$ cat src/rtl/cnn_weight_loader.sv
// Weight loader/sequencer for the CNN core: packs a byte stream into chunks, writes feature/FC/bias memories, then runs the core.
// Optional LOADER_CHECKSUM_EN adds a trailing mod-256 checksum byte that gates the run.
module cnn_weight_loader #(
  parameter int NUM_FEATURES = 3,
  parameter int KERNEL_SIZE  = 4,
  parameter int FC_CHUNKS    = 27,
  parameter int DATA_WIDTH   = 8,
  parameter int CNN_LATENCY  = 632
) (
  input  logic                                          clk,
  input  logic                                          rst,
  input  logic                                          load_start,
  input  logic                                          run_start,
  input  logic signed [DATA_WIDTH-1:0]                  din,
  input  logic                                          din_valid,
  output logic                                          din_ready,
  output logic [KERNEL_SIZE*KERNEL_SIZE*DATA_WIDTH-1:0] chunk_data,
  output logic [$clog2(NUM_FEATURES)-1:0]               feature_writeAddr,
  output logic                                          feature_WrEn,
  output logic [$clog2(FC_CHUNKS)-1:0]                  fullyconnected_writeAddr,
  output logic                                          fullyconnected_WrEn,
  output logic [(NUM_FEATURES+1)*DATA_WIDTH-1:0]        bias_data,
  output logic                                          bias_WrEn,
  output logic                                          convolution_enable,
  input  logic [DATA_WIDTH-1:0]                         cnn_output,
  output logic [DATA_WIDTH-1:0]                         result,
  output logic                                          done,
  output logic                                          busy,
  output logic                                          error
);

  localparam int CHUNK_BYTES = KERNEL_SIZE * KERNEL_SIZE;
  localparam int CHUNK_W     = CHUNK_BYTES * DATA_WIDTH;
  localparam int BIAS_BYTES  = NUM_FEATURES + 1;
  localparam int BIAS_W      = BIAS_BYTES * DATA_WIDTH;
  localparam int FA_W        = $clog2(NUM_FEATURES);
  localparam int CA_W        = $clog2(FC_CHUNKS);
  localparam int CC_W        = (CA_W > FA_W) ? CA_W : FA_W;
  localparam int BC_W        = $clog2(CHUNK_BYTES);
  localparam int LAT_W       = $clog2(CNN_LATENCY);

  localparam logic [3:0] S_IDLE  = 4'd0;
  localparam logic [3:0] S_FEAT  = 4'd1;
  localparam logic [3:0] S_FWR   = 4'd2;
  localparam logic [3:0] S_FC    = 4'd3;
  localparam logic [3:0] S_CWR   = 4'd4;
  localparam logic [3:0] S_BIAS  = 4'd5;
  localparam logic [3:0] S_BWR   = 4'd6;
  localparam logic [3:0] S_START = 4'd7;
  localparam logic [3:0] S_WAIT  = 4'd8;
`ifdef LOADER_CHECKSUM_EN
  localparam logic [3:0] S_CSUM  = 4'd9;
`endif

  logic [3:0]            state;
  logic [BC_W-1:0]       byte_cnt;
  logic [CC_W-1:0]       chunk_cnt;
  logic [LAT_W-1:0]      lat_cnt;
  logic [DATA_WIDTH-1:0] din_u;
  logic                  xfer;

  assign din_u = $unsigned(din);
  assign xfer  = din_valid & din_ready;

`ifdef LOADER_CHECKSUM_EN
  assign din_ready = (state == S_FEAT) || (state == S_FC) || (state == S_BIAS) || (state == S_CSUM);
`else
  assign din_ready = (state == S_FEAT) || (state == S_FC) || (state == S_BIAS);
`endif

  // Write strobes and the start pulse decode straight from state so reset releases them immediately.
  assign busy                     = (state != S_IDLE);
  assign feature_WrEn             = (state != S_FWR);
  assign fullyconnected_WrEn      = (state != S_CWR);
  assign bias_WrEn                = (state != S_BWR);
  assign convolution_enable       = (state != S_START);
  assign feature_writeAddr        = (state == S_FWR) ? chunk_cnt[FA_W-1:0] : '0;
  assign fullyconnected_writeAddr = (state == S_CWR) ? chunk_cnt[CA_W-1:0] : '0;

`ifdef LOADER_CHECKSUM_EN
  logic [DATA_WIDTH-1:0] csum;

  // Running mod-256 sum over every weight byte; the trailing byte in CSUM is compared against it.
  always_ff @(posedge clk or negedge rst) begin
    if (!rst) begin
      csum  <= '0;
      error <= 1'b0;
    end else begin
      if (state == S_IDLE && load_start) begin
        csum  <= '0;
        error <= 1'b0;
      end else if (xfer && state != S_CSUM) begin
        csum <= csum + din_u;
      end
      if (state == S_CSUM && xfer && din_u != csum)
        error <= 1'b1;
    end
  end
`else
  assign error = 1'b0;
`endif

  always_ff @(posedge clk or negedge rst) begin
    if (!rst) begin
      state      <= S_IDLE;
      byte_cnt   <= '0;
      chunk_cnt  <= '0;
      lat_cnt    <= '0;
      chunk_data <= '0;
      bias_data  <= '0;
      result     <= '0;
      done       <= 1'b0;
    end else begin
      done <= 1'b0;
      case (state)
        S_IDLE: begin
          if (load_start) begin
            byte_cnt  <= '0;
            chunk_cnt <= '0;
            state     <= S_FEAT;
          end else if (run_start) begin
            state <= S_START;
          end
        end
        S_FEAT, S_FC: begin
          if (xfer) begin
            chunk_data <= {din_u, chunk_data[CHUNK_W-1:DATA_WIDTH]};
            if (byte_cnt == BC_W'(CHUNK_BYTES-1)) begin
              byte_cnt <= '0;
              state    <= (state == S_FEAT) ? S_FWR : S_CWR;
            end else begin
              byte_cnt <= byte_cnt + BC_W'(1);
            end
          end
        end
        S_FWR: begin
          if (chunk_cnt == CC_W'(NUM_FEATURES-1)) begin
            chunk_cnt <= '0;
            state     <= S_FC;
          end else begin
            chunk_cnt <= chunk_cnt + CC_W'(1);
            state     <= S_FEAT;
          end
        end
        S_CWR: begin
          if (chunk_cnt == CC_W'(FC_CHUNKS-1)) begin
            chunk_cnt <= '0;
            state     <= S_BIAS;
          end else begin
            chunk_cnt <= chunk_cnt + CC_W'(1);
            state     <= S_FC;
          end
        end
        S_BIAS: begin
          if (xfer) begin
            bias_data <= {din_u, bias_data[BIAS_W-1:DATA_WIDTH]};
            if (byte_cnt == BC_W'(BIAS_BYTES-1)) begin
              byte_cnt <= '0;
              state    <= S_BWR;
            end else begin
              byte_cnt <= byte_cnt + BC_W'(1);
            end
          end
        end
`ifdef LOADER_CHECKSUM_EN
        S_BWR: state <= S_CSUM;
        S_CSUM: begin
          if (xfer)
            state <= (din_u == csum) ? S_START : S_IDLE;
        end
`else
        S_BWR: state <= S_START;
`endif
        S_START: begin
          lat_cnt <= LAT_W'(CNN_LATENCY-1);
          state   <= S_WAIT;
        end
        S_WAIT: begin
          if (lat_cnt == '0) begin
            result <= cnn_output;
            done   <= 1'b1;
            state  <= S_IDLE;
          end else begin
            lat_cnt <= lat_cnt - LAT_W'(1);
          end
        end
        default: state <= S_IDLE;
      endcase
    end
  end

endmodule

$ cat config.mk
export PLATFORM = ihp-sg13g2
export DESIGN_NAME = cnn_weight_loader
export DESIGN_NICKNAME = d
export VERILOG_FILES = /design/src/rtl/cnn_weight_loader.sv
export SDC_FILE = /design/constraint.sdc
export NUM_CORES = 1
export LEC_CHECK = 0
export ABC_AREA = 0
export BUFFER_PORTS_ARGS = -buffer_cell sg13g2_buf_2
export CAP_MARGIN = 10
export CORE_MARGIN = 25
export CORE_UTILIZATION = 40
export DETAILED_ROUTE_END_ITERATION = 16
export PLACE_DENSITY_LB_ADDON = 0.25
export SLEW_MARGIN = 40
export SYNTH_ARGS = -nofsm -noshare
export SYNTH_HDL_FRONTEND = slang
export SYNTH_SLANG_ARGS = --single-unit
$ cat constraint.sdc
create_clock -name clk -period 1.3 [get_ports clk]
set_input_delay 0.26 -clock clk [delete_from_list [all_inputs] [get_ports clk]]
set_output_delay 0.26 -clock clk [all_outputs]
set_load 0.05 [all_outputs]
# Word level (Yosys, flattened, before mapping)
# Cells that the tools add are included.
dict set report classes {
  n_addsub 3
  n_eq_ne 24
  n_mux 27
  bitwise 1
  reduce_logical 16
}
# operator count
set op_table {}
lappend op_table {{$mux W4} 12}
lappend op_table {{$pmux W4 S8} 1}
lappend op_table {{$mux W5} 4}
lappend op_table {{$pmux W10 S2} 1}
lappend op_table {{$eq A4 B3 Y1 const B} 4}
lappend op_table {{$pmux W5 S3} 1}
lappend op_table {{$eq A4 B2 Y1 const B} 3}
lappend op_table {{$ne A2 B2 Y1 const B} 6}
lappend op_table {{$ne A4 B3 Y1 const B} 3}
lappend op_table {{$pmux W4 S3} 1}
lappend op_table {{$logic_not A10 Y1} 1}
lappend op_table {{$mux W10} 1}
lappend op_table {{$reduce_and A2 Y1} 5}
lappend op_table {{$sub A10 B1 Y10 const B} 1}
lappend op_table {{$eq A4 B4 Y1 const B} 2}
lappend op_table {{$mux W3} 2}
lappend op_table {{$reduce_and A6 Y1} 1}
lappend op_table {{$reduce_bool A3 Y1} 2}
lappend op_table {{$add A5 B1 Y5 const B} 1}
lappend op_table {{$eq A5 B2 Y1 const B} 1}
lappend op_table {{$eq A5 B5 Y1 const B} 1}
lappend op_table {{$add A4 B1 Y4 const B} 1}
lappend op_table {{$eq A4 B1 Y1 const B} 1}
lappend op_table {{$logic_not A4 Y1} 1}
lappend op_table {{other kinds (11)} 14}
dict set report word_totals {
  regBits 192
  wordCells 79
}

# Depth between registers and ports, before layout
# Gate-level depths: netlist of run 1.
dict set report logic_depth {
  ltp_word 6
  mapped_depth 8
}

# Least setup slack after synthesis of run 1
# No wires, ideal clock.
dict set report synth_path {
  path_type {reg-to-reg}
  from {register state[3]}
  to {register state[2]}
  arrival_time_ns 1.133
  setup_slack_ns 0.039
  path_stages_with_launch 9
  synth_period_minus_slack_ns 1.261
  path_cell_list {dfrbpq_1 -> buf_8 -> nor4_1 -> inv_1 -> nor3_1 -> a221oi_1 -> buf_4 -> nand2b_1 -> a22oi_1}
}
dict set report synth_between {
  elab_chain_len 6
  elab_cells_between_ends 24
  cone_classes {eq/ne (14); mux (4); bitwise (1); reduce/logical (5)}
}
# item line_no
set synth_lines {}
lappend synth_lines {{start, declared} 55} ;# logic [3:0] state;
lappend synth_lines {{start signal, assigned} 130} ;# state <= (state == S_FEAT) ? S_FWR : S_CWR;
lappend synth_lines {{$eq A4 B1 Y1 / $eq A4 B2 Y1 (equally long branches)} {68, 115, 130}}
lappend synth_lines {{$logic_or A1 B1 Y1 (2 in series)} 68} ;# assign din_ready = (state == S_FEAT) || (state == S_FC) || (state == S_BIAS);
lappend synth_lines {{$and A1 B1 Y1} 63} ;# assign xfer = din_valid & din_ready;
lappend synth_lines {{$ne A2 B2 Y1 (no line)} n/a}
lappend synth_lines {{$reduce_and A6 Y1 (no line)} n/a}
# Several ways; a longest one is shown, not always the timed one. The select of a mux whose other input is x is not followed.
# A chain may end at the register's enable or synchronous reset.

# Worst setup path after layout of run 1
dict set report layout_path {
  from {register state[2]}
  to {register state[2]}
}
# The elaborated chain is that of the path after synthesis.

==> results.yml, run 1 <==
outcome:
  outcome: "complete, but fails checks"
  violations: "max-fanout violations, negative setup slack"
logic_synthesis:
  syn_area_per_cell_sq_um: 26.08
  syn-cell-area_sq_mm: 0.01432
  ys.flop_type: "dfrbpq_1"
  yosys_warnings: 1
  synth_comb_area_leader: "multiplexers"
  synth_compound_area_share_pct: 3.370
  seq_area_frac_synth_pct: 65.70
  synth-xor-area-share_pct: 0.3042
  synth_cells: 549
  synth.distinct_cells: 36
  syn_nets: 570
  synth.area.mux_share_pct: 21.42
  synth_most_common_cell: "dfrbpq_1"
  ys_top_cells_by_area: "dfrbpq_1, mux2_1, o21ai_1"
  yosysTopAreaCell: "dfrbpq_1"
  synth_top_area_share_pct: 65.70
  synthTopCellsByCount: "dfrbpq_1, mux2_1, o21ai_1, buf_2, nand2_1"
  ys_ff_latch: 192
  synthSimpleGateAreaFrac_pct: 5.932
sta:
  finalSetupViolations: 15
  setup_tns_ps: -1207
  min_period_ps: 1423
  finalHoldViolCount: 0
  slew_headroom_pct: 81.86
  drv_slew: 0
  rsz0062_at_grt: "yes"
  finClkSkew_ps: 9.858
  worst_pin_slew_ps: 454.8
  fin_crit_sh_pct: 109.5
  drv_fanout: 1
  finalWorstSetupSlack_ps: -122.9
  fmax_ghz: 0.7028
routing:
  drtIter0Drc: 294
  vias: 5472
  finalWirelength_um: 31450
  first_pass_iters: 4
  wl_metal2_um: 17380
  route.detailed.drc: 0
  wl_metal3_um: 13430
  vias_per_cell: 6.073
  ant_nets: 0
  wl_per_cell_um: 34.91
  wl_metal4_um: 632
clock_network:
  cts_root_buf: "buf_8"
  cts_tree: "built"
  insertion_delay_ps: 370
  path_clk_slew_ps: 30
  clock_path_buffers: 3
  cts_buffers: 49
  htreeDepth: 5
  cts_hold_buf: 0
  cts.sinks: 192
global_route:
  grt_max_degree: 17
  grt_pass1_vias: 5751
  antenna_found_initial: 0
  grt_usage_pct: 7.044
  grt_pass1_wl_um: 45710
  grt-ovfl-total: 0
finish:
  finalInstanceArea_sq_mm: 0.01910
  nets: 924
  synthToLayoutAreaGrowth_pct: 33.43
  drive_gt1_share_pct: 38.96
  diodes: 0
hold_path:
  holdCritPathClass: "input pin to flip-flop"
  min_from: "cnn_output[3]"
  hold_depth: 2
  hold_path_end: "result[3]"
setup_path:
  rr_worst_depth: 7
  start_kind: "flip-flop"
  r2r-start: "state[2]"
  endpoint_kind: "flip-flop"
  crit_arrival_ps: 1670
  r2r-end: "state[2]"
  ff2ff_setup_slack_ps: -120
  critPathKind: "flip-flop to flip-flop"
  required_ps: 1540
  cp_max_fo: 6
place:
  hpwlAfterDp_um: 24000
  io_buffers: 202
  routabilityCongestion: 0.5842
  place_worst_setup_slack_ps: -28.63
  place_area_sq_mm: 0.01676
floorplanning:
  num_tap_cells: 0
  dieHeight_um: 239.2
  dieArea_sq_mm: 0.05721
  start_util_pct: 40.97
  die_x_um: 239.2
  rows: 49
  ioPinCount: 204
  core_sq_mm: 0.03494
power:
  power_density_mw_per_mm2: 1392
  finalPower_w: 0.02659
  ir_drop_mv: 33.32
  leakage_nw: 1163
run:
  cap_viol_max_count: 0
-- kinds of logic after synthesis --
group	count (synthesis)
flops	192
mux	169
simple gates	88
compound gates	50
buf+inv	46
xor+xnor	3
other cells	1
-- per-stage QoR --
stage	hold slack [ps]	util [%]	cells
floorplan	263.2	-	549
detailed placement	293.7	47.98	815
finish	85.95	54.67	901
global route	54.15	54.67	901
global placement	277.0	47.98	815
CTS	62.03	53.62	884
-- cell usage in the layout, fill, tap and decap left out, drive strengths merged, types with 4 or more instances in the layout --
| cell | synthesis | layout |
|---|---|---|
| dfrbpq | 192 | 192 |
| nand3 | 6 | 6 |
| inv | 11 | 11 |
| and2 | 11 | 11 |
| nor3 | 6 | 6 |
| o21ai | 28 | 28 |
| nor2b | 8 | 8 |
| or2 | 4 | 4 |
| nor2 | 12 | 12 |
| nand3b | 5 | 5 |
| nand2b | 6 | 6 |
| nand2 | 18 | 18 |
| mux2 | 169 | 169 |
| a22oi | 4 | 4 |
| buf | 35 | 387 |
| a21oi | 13 | 13 |
| nor4 | 5 | 5 |
-- area by class of cell --
type | instances | area, sq um
Clock buffer | 49 | 1504
Fill cell | 1777 | 15840
Inverter | 11 | 78.02
Multi-Input combinational cell | 310 | 4505
Sequential cell | 192 | 9413
Tie cell | 1 | 7.258
Timing Repair Buffer | 338 | 3594
-- critical path, cell delays in order, from the launching register on --
cell	delay (ps)
dfrbpq_2	200
nor2b_2	100
buf_2	90
nand3_1	80
o21ai_1	120
a221oi_1	400
nand4_1	200
a22oi_1	110
-- metal layers --
| layer | up-vias | global-route usage, % | part of all wire, % |
|---|---|---|---|
| Metal5 | - | 0 | 0.045 |
| Metal2 | 2552 | 17.84 | 55 |
| Metal3 | 118 | 10.97 | 43 |
| Metal1 | 2800 | - | - |
| Metal4 | 2 | 0.08268 | 2.0 |
-- state kept, by name (all words and copies together), names as in the netlist --
| signal | flops |
|---|---|
| chunk_data | 128 |
| done | 1 |
| result | 8 |
| byte_cnt | 4 |
| chunk_cnt | 5 |
| lat_cnt | 10 |
| state | 4 |
| bias_data | 32 |
-- what timing repair did --
item | 4_1_cts | 5_1_grt
gates resized for setup | 53 | 41
pin swaps | 10 | 10
setup buffers | 20 | 18
setup endpoints to repair | 68 | 104
-- report_power, final --
part / total, W / switching, W / internal [W]
combinational: 0.00907 / 0.00541 / 0.00366
sequential: 0.0121 / 0.00113 / 0.0110
clock: 0.00542 / 0.00177 / 0.00365
total: 0.0266 / 0.00831 / 0.0183
-- worst max path at each step --
stage	slack (ps)	cells past startpoint	from	end
6_report	-120	7	state[2]	state[2]
5_1_grt	-190	8	state[2]	state[0]
4_1_cts	-100	6	state[1]	feature_writeAddr[0]
3_5_place_dp	-30	6	din_valid	chunk_data[30]
3_3_place_gp	2	6	state[3]	state[2]
2_1_floorplan	40	8	state[3]	state[2]
Power figures use the tool's default switching activity.
==> run 2: changes to the inputs <==
--- a/config.mk
+++ b/config.mk
@@ -11,8 +11,10 @@
 export CORE_MARGIN = 25
 export CORE_UTILIZATION = 40
 export DETAILED_ROUTE_END_ITERATION = 16
+export MAX_ROUTING_LAYER = Metal4
 export PLACE_DENSITY_LB_ADDON = 0.25
 export SLEW_MARGIN = 40
 export SYNTH_ARGS = -nofsm -noshare
 export SYNTH_HDL_FRONTEND = slang
 export SYNTH_SLANG_ARGS = --single-unit
+export TNS_END_PERCENT = 5
==> results.yml, run 2 (same netlist as run 1, synthesis figures left out) <==
outcome:
  violations: "max-fanout violations, negative setup slack"
  outcome: "complete, but fails checks"
place:
  placed_cells: 815
  routabilityCongestion: 0.7313
  io_buffers: 202
  hpwlAfterDp_um: 24000
  place_worst_setup_slack_ps: -28.63
power:
  clock_power_share_pct: 20.7
  sequentialPowerShare_pct: 46.1
  netSwitchingFraction_pct: 31.25
  ir_drop_mv: 21.29
  leakage_nw: 1179
  power_frac_comb_pct: 33.2
  netSwitchingPower_w: 0.008189
  power_density_mw_per_mm2: 1400
  p_int_w: 0.01801
finish:
  final_common_cell: "buf_2"
  largest_reg_flops: 128
  synthToLayoutAreaGrowth_pct: 30.70
  utilization_pct: 53.55
  fin_cells: 881
  diodes: 0
  biggestRegsByFlops: "chunk_data (128), bias_data (32), lat_cnt (10)"
  largest-register: "chunk_data"
  mostFrequentLayoutCells: "buf_2, dfrbpq_1, mux2_1, buf_8, buf_1"
  nets: 904
  drive_gt1_share_pct: 38.59
routing:
  wl_per_cell_um: 35.05
  ant_nets: 0
  first_pass_iters: 4
  route.detailed.drc: 0
  drtIter0Drc: 310
  vias_per_cell: 6.106
  vias: 5379
  finalWirelength_um: 30880
sta:
  drv_fanout: 1
  slew_headroom_pct: 89.45
  finalWorstSetupSlack_ps: -106.1
  finalHoldViolCount: 0
  worst_pin_slew_ps: 264.6
  fmax_ghz: 0.7112
  rsz0062_at_grt: "yes"
  fin_crit_sh_pct: 108.2
  drv_slew: 0
  min_period_ps: 1406
  finalSetupViolations: 11
  finClkSkew_ps: 6.491
floorplanning:
  ioPinCount: 204
  num_tap_cells: 0
  dieHeight_um: 239.2
  rows: 49
  core_sq_mm: 0.03494
  dieArea_sq_mm: 0.05721
  die_x_um: 239.2
  start_util_pct: 40.97
clock_network:
  clock_path_buffers: 3
  insertion_delay_ps: 370
  cts_tree: "built"
  path_clk_slew_ps: 30
  cts_buffers: 49
  cts.sinks: 192
  cts_root_buf: "buf_8"
  htreeDepth: 5
setup_path:
  start_kind: "flip-flop"
  critPathKind: "flip-flop to output port"
  cp_max_fo: 6
  crit_arrival_ps: 1150
  required_ps: 1040
  endpoint_kind: "output port"
global_route:
  grt_usage_pct: 9.722
  grt_max_degree: 17
  grt-ovfl-total: 0
  grt_pass1_wl_um: 45720
  grt_pass1_vias: 5691
  antenna_found_initial: 0
hold_path:
  holdCritPathClass: "input pin to flip-flop"
run:
  cap_viol_max_count: 0
run 2: changes by cell type in the layout (fill, tap and decap cells not counted), sizes merged:
cell	before	now
buf	387	367
run 2: per-stage QoR:
step / hold WS (ps) / total power [W] / instance area (sq um) / TNS [ps]
after floorplan: 263.2 / 0.01763 / 14320 / 0
after global placement: 277.0 / 0.02032 / 16760 / 0
after detailed placement: 293.7 / 0.02049 / 16760 / -380.0
after CTS: 62.03 / 0.02626 / 18590 / -793.5
after global routing: 52.49 / 0.02724 / 18710 / -1666
final: 84.94 / 0.02620 / 18710 / -640.2
run 2: path summary, 6_finish.rpt:
path                            depth (start not counted)     startpoint                    to  slack, ps
worst max-delay path                                    6       state[2]  feature_writeAddr[1]       -110
worst min-delay path                                    2  cnn_output[0]             result[0]         80
worst max register to register                          8       state[2]              state[2]         30
worst min register to register                          2     lat_cnt[3]            lat_cnt[3]        300
max in group asynchronous                               4            rst        chunk_data[68]        720
min in group asynchronous                               2            rst         chunk_data[2]        260
run 2: area by class of cell:
class,count,area (sq um)
Multi-Input combinational cell,310,4491
Fill cell,1803,16230
Sequential cell,192,9413
Tie cell,1,7.258
Timing Repair Buffer,318,3228
Clock buffer,49,1504
Inverter,11,67.13
run 2: worst max-delay path: stages (launching register included):
cell	delay (ps)
dfrbpq_2	190
buf_4	90
buf_8	80
nor4_2	90
buf_2	120
and2_1	110
buf_8	100
run 2: per-layer routing:
layer	GRT usage [%]	wire length, um
Metal5	-	0
Metal4	0.08268	664
Metal3	10.82	13150
Metal2	17.96	17060
run 2: timing repair:
item                                    4_1_cts  5_1_grt
endpoints found under the setup margin       68      153
gates resized for setup                      40       16
hold buffers                                  0        0
pin swaps                                     5        5
setup buffers                                11        6
run 2: power groups by stage:
stage | clock network (W) | registers (W) | logic [W]
after floorplan | 0 | 0.0148 | 0.00285
after global placement | 0 | 0.0121 | 0.00821
after detailed placement | 0 | 0.0122 | 0.00829
after CTS | 0.00551 | 0.0121 | 0.00861
after global routing | 0.00577 | 0.0123 | 0.00914
final | 0.00542 | 0.0121 | 0.00870
==> run 3: changes to the inputs <==
--- a/config.mk
+++ b/config.mk
@@ -12,8 +12,8 @@
 export CORE_UTILIZATION = 40
 export DETAILED_ROUTE_END_ITERATION = 16
 export MAX_ROUTING_LAYER = Metal4
-export PLACE_DENSITY_LB_ADDON = 0.25
-export SLEW_MARGIN = 40
+export PLACE_DENSITY = 0.7
+export SLEW_MARGIN = 25
 export SYNTH_ARGS = -nofsm -noshare
 export SYNTH_HDL_FRONTEND = slang
 export SYNTH_SLANG_ARGS = --single-unit
==> results.yml, run 3 (same netlist as run 1, synthesis figures left out) <==
sta:
  finClkSkew_ps: 8.940
  finalHoldViolCount: 0
  slew_headroom_pct: 84.98
  finalWorstSetupSlack_ps: -137.9
  fmax_ghz: 0.6954
  drv_slew: 0
  fin_crit_sh_pct: 110.6
  drv_fanout: 1
  min_period_ps: 1438
  hold_slack_ps: 80.55
  worst_pin_slew_ps: 376.7
  finalSetupViolations: 13
  rsz0062_at_grt: "yes"
  setup_tns_ps: -1119
run:
  cap_viol_max_count: 0
setup_path:
  ff2ff_setup_slack_ps: -40
  crit_chain: "inv_4 > buf_8 > nor4_2 > buf_2 > and2_1 > buf_8"
  slowest_stage: "dfrbpq_2"
  cp_max_fo: 5
  crit_family: "buffers and inverters"
  required_ps: 1040
  r2r-start: "state[1]"
  crit_arrival_ps: 1180
  rr_worst_depth: 8
  r2r-end: "state[2]"
  start_kind: "flip-flop"
  endpoint_kind: "output port"
  critPathKind: "flip-flop to output port"
  worst-path-buf-inv: 4
  cp_slowest_stage_delay_ps: 220
  cpMostUsedCell: "buf_8"
routing:
  wl_per_cell_um: 33.13
  route.detailed.drc: 0
  ant_nets: 0
  wl_metal2_um: 15280
  wl_metal3_um: 13420
  first_pass_iters: 5
  finalWirelength_um: 28960
  vias: 5161
  drtIter0Drc: 260
  wl_metal4_um: 257
  vias_per_cell: 5.905
clock_network:
  insertion_delay_ps: 370
  cts_root_buf: "buf_8"
  cts_buffers: 49
  cts_tree: "built"
  path_clk_slew_ps: 30
  cts.sinks: 192
  clock_path_buffers: 3
  htreeDepth: 5
floorplanning:
  start_util_pct: 40.97
  die_x_um: 239.2
  rows: 49
  dieArea_sq_mm: 0.05721
  dieHeight_um: 239.2
  ioPinCount: 204
  num_tap_cells: 0
  core_sq_mm: 0.03494
global_route:
  grt-ovfl-total: 0
  grt_usage_pct: 9.202
  grt_pass1_vias: 5659
  grt_max_degree: 17
  use_metal4_pct: 0
  grt_pass1_wl_um: 43110
  antenna_found_initial: 0
  busiest_layer: "Metal2"
  use_metal2_pct: 15.96
  use_metal3_pct: 11.13
hold_path:
  min_from: "cnn_output[5]"
  holdCritPathClass: "input pin to flip-flop"
  hold_depth: 2
  hold_path_end: "result[5]"
power:
  ir_drop_mv: 17.67
  leakage_nw: 1180
  power_density_mw_per_mm2: 1392
place:
  routabilityCongestion: 0.7367
  place_area_sq_mm: 0.01676
  hpwlAfterDp_um: 22700
  io_buffers: 202
  place_worst_setup_slack_ps: 33.92
finish:
  mostFrequentLayoutCells: "buf_2, dfrbpq_1, mux2_1, buf_1, buf_8"
  largest_reg_flops: 128
  largest-register: "chunk_data"
  final_common_cell: "buf_2"
  biggestRegsByFlops: "chunk_data (128), bias_data (32), lat_cnt (10)"
  finalInstanceArea_sq_mm: 0.01863
  drive_gt1_share_pct: 37.76
  fillerInstances: 1799
  diodes: 0
  synthToLayoutAreaGrowth_pct: 30.16
  nets: 897
outcome:
  outcome: "complete, but fails checks"
  violations: "max-fanout violations, negative setup slack"
run 3: cell count changes in the layout (fill, tap and decap cells not counted), sizes merged:
| cell | previous run | this run |
|---|---|---|
| buf | 367 | 360 |
run 3: final cells by class:
cell class / instances / area (sq um) / area share (%)
clock buffer: 49 / 1504 / 8.072
inverter: 11 / 70.76 / 0.3797
multi-input combinational: 310 / 4474 / 24.01
sequential: 192 / 9413 / 50.52
timing repair buffer: 311 / 3164 / 16.98
tie: 1 / 7.258 / 0.03895
run 3: timing repair:
| item | CTS | global route |
|---|---|---|
| pin swaps | 4 | 5 |
| setup endpoints to repair | 13 | 55 |
| hold buffers | 0 | 0 |
| gates resized for setup | 37 | 13 |
| setup buffers | 10 | 2 |
run 3: how the worst max path moves through the flow:
| stage | startpoint | end | slack, ps | cells after the start |
|---|---|---|---|---|
| finish | state[1] | feature_writeAddr[0] | -140 | 6 |
| global route | state[1] | busy | -250 | 5 |
| CTS | state[1] | feature_writeAddr[0] | -140 | 6 |
| detailed placement | state[0] | result[7] | 30 | 6 |
| global placement | state[0] | result[2] | 50 | 6 |
| floorplan | state[3] | state[2] | 40 | 8 |
run 3: routing by layer:
layer,vias to the layer above,share of wire (%)
Metal3,62,46
Metal4,0,0.89
Metal5,-,0
Metal1,2741,-
Metal2,2358,53
run 3: power breakdown:
part	internal, W	switching, W
Sequential	0.0110	0.00107
Combinational	0.00329	0.00521
Clock	0.00365	0.00176
run 3: stage by stage:
| step | total power (W) | cells | utilization [%] |
|---|---|---|---|
| 2_1_floorplan | 0.01763 | 549 | - |
| 3_3_place_gp | 0.02032 | 814 | 47.97 |
| 3_5_place_dp | 0.02042 | 814 | 47.97 |
| 4_1_cts | 0.02610 | 872 | 53.11 |
| 5_1_grt | 0.02697 | 874 | 53.33 |
| 6_report | 0.02594 | 874 | 53.33 |
